--- src/rtl/registers_term_multi.sv ---
// rtl/registers_term_multi.sv - register-cycle terminator with per-channel wait states and HOLD stall (optional REGTERM_TIMEOUT_EN)
module registers_term_multi #(
    parameter int                NCH       = 4,
    parameter int                CW        = 4,
    parameter logic [NCH*CW-1:0] WAIT_RD   = {NCH{CW'(3)}},
    parameter logic [NCH*CW-1:0] WAIT_WR   = {NCH{CW'(3)}},
    parameter int                TO_CYCLES = 64,
    parameter int                TOW       = 7
) (
    input  logic           CPUCLK,
    input  logic           RST_,
    input  logic           AS_,
    input  logic           R_W,
    input  logic [NCH-1:0] CS_,
    input  logic [NCH-1:0] HOLD,
    output logic           REG_DSK_,
    output logic           BERR_,
    output logic [NCH-1:0] ACTIVE_CH,
    output logic           CYC_DONE
);

    typedef enum logic [1:0] {ST_IDLE, ST_COUNT, ST_ACK} state_t;

    state_t         state, state_nxt;
    logic [CW-1:0]  count, count_nxt;
    logic           reg_dsk_nxt;
    logic           cyc_done_nxt;
    logic [NCH-1:0] active_nxt;
    logic [NCH-1:0] sel_oh;
    logic [CW-1:0]  sel_wait;
    logic           hold_act;

`ifdef REGTERM_TIMEOUT_EN
    logic [TOW-1:0] to_cnt, to_cnt_nxt;
    logic           berr_nxt;
    logic           to_hit;

    assign to_hit = (to_cnt == TOW'(TO_CYCLES - 1));
`else
    logic unused_cfg;

    assign unused_cfg = ^{TO_CYCLES[0], TOW[0]};
    assign BERR_      = 1'b1;
`endif

    // Lowest-index asserted select wins; scan from the top so the last hit is the lowest.
    always_comb begin
        sel_oh   = '0;
        sel_wait = '0;
        for (int i = NCH - 1; i >= 0; i--) begin
            if (!CS_[i]) begin
                sel_oh   = NCH'(1) << i;
                sel_wait = R_W ? WAIT_RD[i*CW +: CW] : WAIT_WR[i*CW +: CW];
            end
        end
    end

    assign hold_act = |(HOLD & ACTIVE_CH);

    always_comb begin
        state_nxt    = state;
        count_nxt    = count;
        reg_dsk_nxt  = REG_DSK_;
        active_nxt   = ACTIVE_CH;
        cyc_done_nxt = 1'b0;
`ifdef REGTERM_TIMEOUT_EN
        to_cnt_nxt   = to_cnt;
        berr_nxt     = BERR_;
`endif
        case (state)
            ST_IDLE: begin
                if (!AS_ && (|sel_oh)) begin
                    state_nxt  = ST_COUNT;
                    active_nxt = sel_oh;
                    count_nxt  = sel_wait;
`ifdef REGTERM_TIMEOUT_EN
                    to_cnt_nxt = '0;
`endif
                end
            end
            ST_COUNT: begin
                if (AS_) begin
                    state_nxt  = ST_IDLE;
                    active_nxt = '0;
                    count_nxt  = '0;
                end else if (hold_act) begin
`ifdef REGTERM_TIMEOUT_EN
                    if (to_hit) begin
                        berr_nxt  = 1'b0;
                        state_nxt = ST_ACK;
                    end else begin
                        to_cnt_nxt = to_cnt + TOW'(1);
                    end
`endif
                end else if (count != '0) begin
                    count_nxt = count - CW'(1);
                end else begin
                    reg_dsk_nxt = 1'b0;
                    state_nxt   = ST_ACK;
                end
            end
            ST_ACK: begin
                if (AS_) begin
                    // Only a real acknowledge reports completion; a timed-out cycle does not.
                    cyc_done_nxt = !REG_DSK_;
                    reg_dsk_nxt  = 1'b1;
                    active_nxt   = '0;
                    count_nxt    = '0;
                    state_nxt    = ST_IDLE;
`ifdef REGTERM_TIMEOUT_EN
                    berr_nxt     = 1'b1;
`endif
                end
            end
            default: begin
                state_nxt   = ST_IDLE;
                count_nxt   = '0;
                reg_dsk_nxt = 1'b1;
                active_nxt  = '0;
            end
        endcase
    end

    always_ff @(posedge CPUCLK or negedge RST_) begin
        if (!RST_) begin
            state     <= ST_IDLE;
            count     <= '0;
            REG_DSK_  <= 1'b1;
            ACTIVE_CH <= '0;
            CYC_DONE  <= 1'b0;
        end else begin
            state     <= state_nxt;
            count     <= count_nxt;
            REG_DSK_  <= reg_dsk_nxt;
            ACTIVE_CH <= active_nxt;
            CYC_DONE  <= cyc_done_nxt;
        end
    end

`ifdef REGTERM_TIMEOUT_EN
    always_ff @(posedge CPUCLK or negedge RST_) begin
        if (!RST_) begin
            to_cnt <= '0;
            BERR_  <= 1'b1;
        end else begin
            to_cnt <= to_cnt_nxt;
            BERR_  <= berr_nxt;
        end
    end
`endif

endmodule

--- config.mk ---
export PLATFORM = asap7
export DESIGN_NAME = registers_term_multi
export DESIGN_NICKNAME = d
export VERILOG_FILES = /design/src/rtl/registers_term_multi.sv
export SDC_FILE = /design/constraint.sdc
export NUM_CORES = 1
export LEC_CHECK = 0
export BUFFER_PORTS_ARGS = -buffer_cell BUFx2_ASAP7_75t_R
export CAP_MARGIN = 25
export CORE_MARGIN = 1.5
export CORE_UTILIZATION = 41
export CORNER = TC
export DETAILED_ROUTE_END_ITERATION = 7
export SYNTH_ARGS = -nofsm -noshare
export SYNTH_HDL_FRONTEND = slang
export SYNTH_SLANG_ARGS = --single-unit
--- constraint.sdc ---
# times in ps, capacitances in fF
create_clock -name CPUCLK -period 544 [get_ports CPUCLK]
set_input_delay 81.6 -clock CPUCLK [delete_from_list [all_inputs] [get_ports CPUCLK]]
set_output_delay 81.6 -clock CPUCLK [all_outputs]
set_load 1 [all_outputs]
Word-level counts from Yosys, hierarchy flattened
Index checks and enable logic that the tools add are counted.
{ "word_totals": {"reg_bits": 12, "latchBits": 0, "ramBits": 0, "rom_bits": 0, "output_inout_bits": 7, "mem_count": 0} }
{ "classes": {"addsub": 1, "mul": 0, "div": 0, "magnitude_cmp": 0, "eq_ne": 11, "shifts": 0, "muxes": 29, "bitwise_logic": 2, "reduce_logical": 12} }
{ "ops": {"columns": ["cell", "n"], "rows": [
  ["$mux W4", 11],
  ["$mux W2", 8],
  ["$pmux W4 S3", 1],
  ["$ne A2 B2 Y1 const B", 5],
  ["$ne A3 B3 Y1 const B", 3],
  ["$pmux W4 S2", 1],
  ["$reduce_and A4 Y1", 2],
  ["$reduce_or A4 Y1", 2],
  ["$mux W1", 6],
  ["$pmux W2 S3", 1],
  ["$reduce_and A5 Y1", 1],
  ["$and A4 B4 Y4", 1],
  ["$reduce_bool A4 Y1", 1],
  ["$sub A4 B1 Y4 const B", 1],
  ["$pmux W1 S3", 1],
  ["$eq A2 B1 Y1 const B", 1],
  ["$eq A2 B2 Y1 const B", 1],
  ["$logic_not A1 Y1", 2],
  ["$logic_not A2 Y1", 1],
  ["$ne A2 B1 Y1 const B", 1],
  ["$reduce_and A2 Y1", 1],
  ["$reduce_or A2 Y1", 1],
  ["$logic_and A1 B1 Y1", 1],
  ["$not A1 Y1", 1]
]} }

Longest topological paths before layout
{ "depth": {"depth_word": 8, "mapped_depth": 6, "depth_no_buf": 5} }

Worst setup path after synthesis
No wires, ideal clock.
{ "synth_path": {"path_kind": "input-to-reg", "start": "input port CS_[3]", "end": "register ACTIVE_CH[1]", "arrival_ps": 218.3, "path_slack_ps": 306.9, "path_stages": 6, "n_path_buf": 1, "path_cell_list": "AND4x1 -> OR3x2 -> AO21x1 -> BUFx6f -> NAND2x1 -> OA21x2"} }
{ "synth_via": {"elab_chain_len": 8} }
{ "synth_rtl": {"columns": ["item", "line", "text"], "rows": [
  ["from (decl)", "14", "input logic [NCH-1:0] CS_,"],
  ["$mux W4 (4 in a row)", "51", "if (!CS_[i]) begin"],
  ["$reduce_or A4 Y1", "72", "if (!AS_ && (|sel_oh)) begin"],
  ["$logic_and A1 B1 Y1", "72", null],
  ["$ne A2 B2 Y1 (no line)", null, null],
  ["$reduce_and A2 Y1 (no line)", null, null],
  ["to (signal assigned)", "135", "ACTIVE_CH <= active_nxt;"],
  ["to (decl)", "18", "output logic [NCH-1:0] ACTIVE_CH,"]
]} }
No other way between the ends.
A chain may end at the register's enable or synchronous reset.

Final worst setup path
{ "layout_path": {"start": "register state[0]", "end": "register ACTIVE_CH[2]"} }
{ "layout_via": {"elab_chain_len": 4, "word_cells_on_any_way": 8} }
{ "layout_rtl": {"columns": ["item", "line", "text"], "rows": [
  ["from (decl)", "24", "state_t state, state_nxt;"],
  ["from (signal assigned)", "132", "state <= state_nxt;"],
  ["$eq A2 B2 Y1 / $eq A2 B1 Y1 (equally long branches)", "70", "case (state)"],
  ["$reduce_or A2 Y1 (no line)", null, null],
  ["$ne A2 B1 Y1 (no line)", null, null],
  ["$reduce_and A2 Y1 (no line)", null, null]
]} }
Several ways; a longest one is shown, not always the timed one.

==> impl_metrics.tcl <==
set metrics [dict create \
    nNetsFinal 123 \
    clockBufferDepth 2 \
    cts_max_level 1 \
    antenna_cells 0 \
    multi_input_area_um2 5.07 \
    worst_slack_ps 269 \
    internal_power_mw 0.0643 \
    wl_per_cell_um 1.36 \
    synthCells 81 \
    netlist_area_um2 10.8 \
    nFillCells 145 \
    startpoint_type "flop" \
    sw_frac_of_total_pct 35.5 \
    p_seq_share_pct 36.5 \
    worstSetupPathType "flop to flop" \
    root_buffer "BUFx2" \
    synth_ff_type "DFFASRHQNx1" \
    worstHoldPathType "input port to asynchronous set/reset pin" \
    grt_overflow 0 \
    drt-total-wl_um 198 \
    grt_pass1_wl_um 318 \
    mostFrequentLayoutCells "BUFx2 (19), INVx1 (17), TIEHIx1 (13), DFFASRHQNx1 (12)" \
    critPathCaptureType "flop" \
    dp_worst_setup_slack_ps 272 \
    p_sw_mw 0.0354 \
    area_growth_pct 25.8 \
    ys_seq_area_share_pct 42.0 \
    synth-async-reset-ratio_pct 100 \
    wl_m2_um 74 \
    start_util_pct 43.9 \
    row_count 18 \
    gr-usage-all-layers_pct 3.66 \
    skew_ps 2.84 \
    postCtsSetupBuffers 0 \
    fin_crit_sh_pct 50.5 \
    die_height_um 8.14 \
    peakVddDrop_mv 2.75 \
    clock_sinks 12 \
    antenna_left 0 \
    cap_violations 0 \
    ioPinCount 19 \
    synth.avg_cell_area_um2 0.134 \
    relSlewSlack_pct 72.0 \
    grt_start_max_net_pins 13 \
    dr.first_iter.drc_count 3 \
    cts_tree "done" \
    synth-seq-cells 12 \
    reg2reg_slack_ps 269 \
    yosys_warnings 1 \
    place_hpwl_um 159 \
    core_um2 24.7 \
    dieWidth_um 8.14 \
    combPwrFrac_pct 43.2 \
    worst_pin_slew_ps 89.5 \
    die_area_um2 66.3 \
    crit_path_max_fanout 12 \
    cp.arrival_ps 299 \
    timing.setup.tns_ps 0 \
    cts_hold_buffers 0 \
    max_freq_mhz 3640 \
    final_common_cell "BUFx2" \
    drv_slew 0 \
    cts_made_buffers 3 \
    ff_latch_area_um2 4.55 \
    synth_cell_types 27 \
    setup_viol 0 \
    place.gp.congestion 0.498 \
    pwr-share-clk_pct 20.4 \
    fin_crit_ps 275 \
    m4WireLength_um 22 \
    p_per_area_mw_per_mm2 7310 \
    leakage_nw 8.38 \
    first_pass_iters 2 \
    ctsResizeCount 0 \
    m3_length_um 93 \
    io_buffers 16 \
    grt_pass1_vias 741 \
    grt_setup_unrepaired "false" \
    drive_above_1_share_pct 33.6 \
    finalHoldViolCount 0 \
    outcome "complete, no violations" \
    route.detailed.drc 0 \
    vias_per_cell 5.60 \
    required_ps 569 \
    clk_pin_slew_ps 23 \
    clk_latency_ps 41 \
    vias 817 \
]
-- cells in the mapped netlist (2+ instances only) --
cell | count | area share [%]
INVx1 | 17 | 6.9
DFFASRHQNx1 | 12 | 42
AO21x1 | 5 | 4.0
NAND2x1 | 5 | 4.0
AND2x2 | 4 | 3.2
AND4x1 | 4 | 3.8
OA21x2 | 4 | 3.8
AND3x1 | 3 | 2.4
AO221x1 | 3 | 4.0
AOI21x1 | 3 | 3.2
OR3x1 | 3 | 2.4
AO22x1 | 2 | 2.4
AO22x2 | 2 | 2.7
-- power by group through the flow --
stage	clock, mW	sequential (mW)	combinational [mW]
6_report	0.0203	0.0364	0.0430
3_5_place_dp	0	0.0369	0.0433
3_3_place_gp	0	0.0369	0.0430
5_1_grt	0.0217	0.0369	0.0450
4_1_cts	0.0208	0.0364	0.0435
2_1_floorplan	0	0.0351	0.0379
-- routing by layer --
| layer | global-route usage, % | share of wire [%] |
|---|---|---|
| M2 | 7.66 | 37 |
| M3 | 6.62 | 47 |
| M7 | 0 | 0 |
| M5 | 1.61 | 4.0 |
| M4 | 2.20 | 11 |
| M6 | 0 | 0 |
-- worst max-delay path, cell delays in order (launching register included) --
cell and delay, ps:
DFFASRHQNx1 96, INVx1 31, AND3x2 42, AO21x1 41, AO21x1 27, AND2x4 19
-- registers in the layout (all words and copies together) (netlist names) --
signal	flops
ACTIVE_CH	4
CYC_DONE	1
REG_DSK_	1
count	4
state	2
-- path summary, 6_finish.rpt --
check,from,to,cells past startpoint
hold reg to reg,count[3],count[3],1
setup / recovery,state[0],ACTIVE_CH[2],5
min in group CPUCLK,AS_,state[1],2
max in group asynchronous,RST_,REG_DSK_,1
hold / removal,RST_,state[0],1
setup reg to reg,state[0],ACTIVE_CH[2],5
-- through the flow --
step | util [%] | total power [mW] | hold slack, ps | std cells | cell area (um2)
after floorplan | - | 0.0730 | 54.9 | 93 | 11.4
after global placement | 53.7 | 0.0800 | 62.2 | 142 | 13.2
after detailed placement | 53.7 | 0.0802 | 62.3 | 142 | 13.2
after CTS | 55.3 | 0.101 | 38.5 | 146 | 13.6
after global routing | 55.3 | 0.104 | 37.9 | 146 | 13.6
final | 55.3 | 0.0997 | 38.9 | 146 | 13.6
-- cell families (layout without fill, tap and decap cells) --
group	Yosys count	count (layout)	share of synthesized area (%)
AND/OR/NAND/NOR	25	25	22.2
AO/OA/AOI/OAI	22	22	24.6
buffers and inverters	21	38	10.8
flip-flops	12	12	42.0
other	1	13	0.404
-- final cells by class --
| cell class | count | share of cell area (%) |
|---|---|---|
| tie | 13 | 4.17 |
| clock buffer | 4 | 2.89 |
| sequential | 12 | 33.4 |
| multi-input combinational | 47 | 37.2 |
| timing repair buffer | 16 | 8.56 |
| tap | 36 | 7.70 |
| inverter | 18 | 6.10 |
No activity file was read; power rests on OpenSTA's default activity.
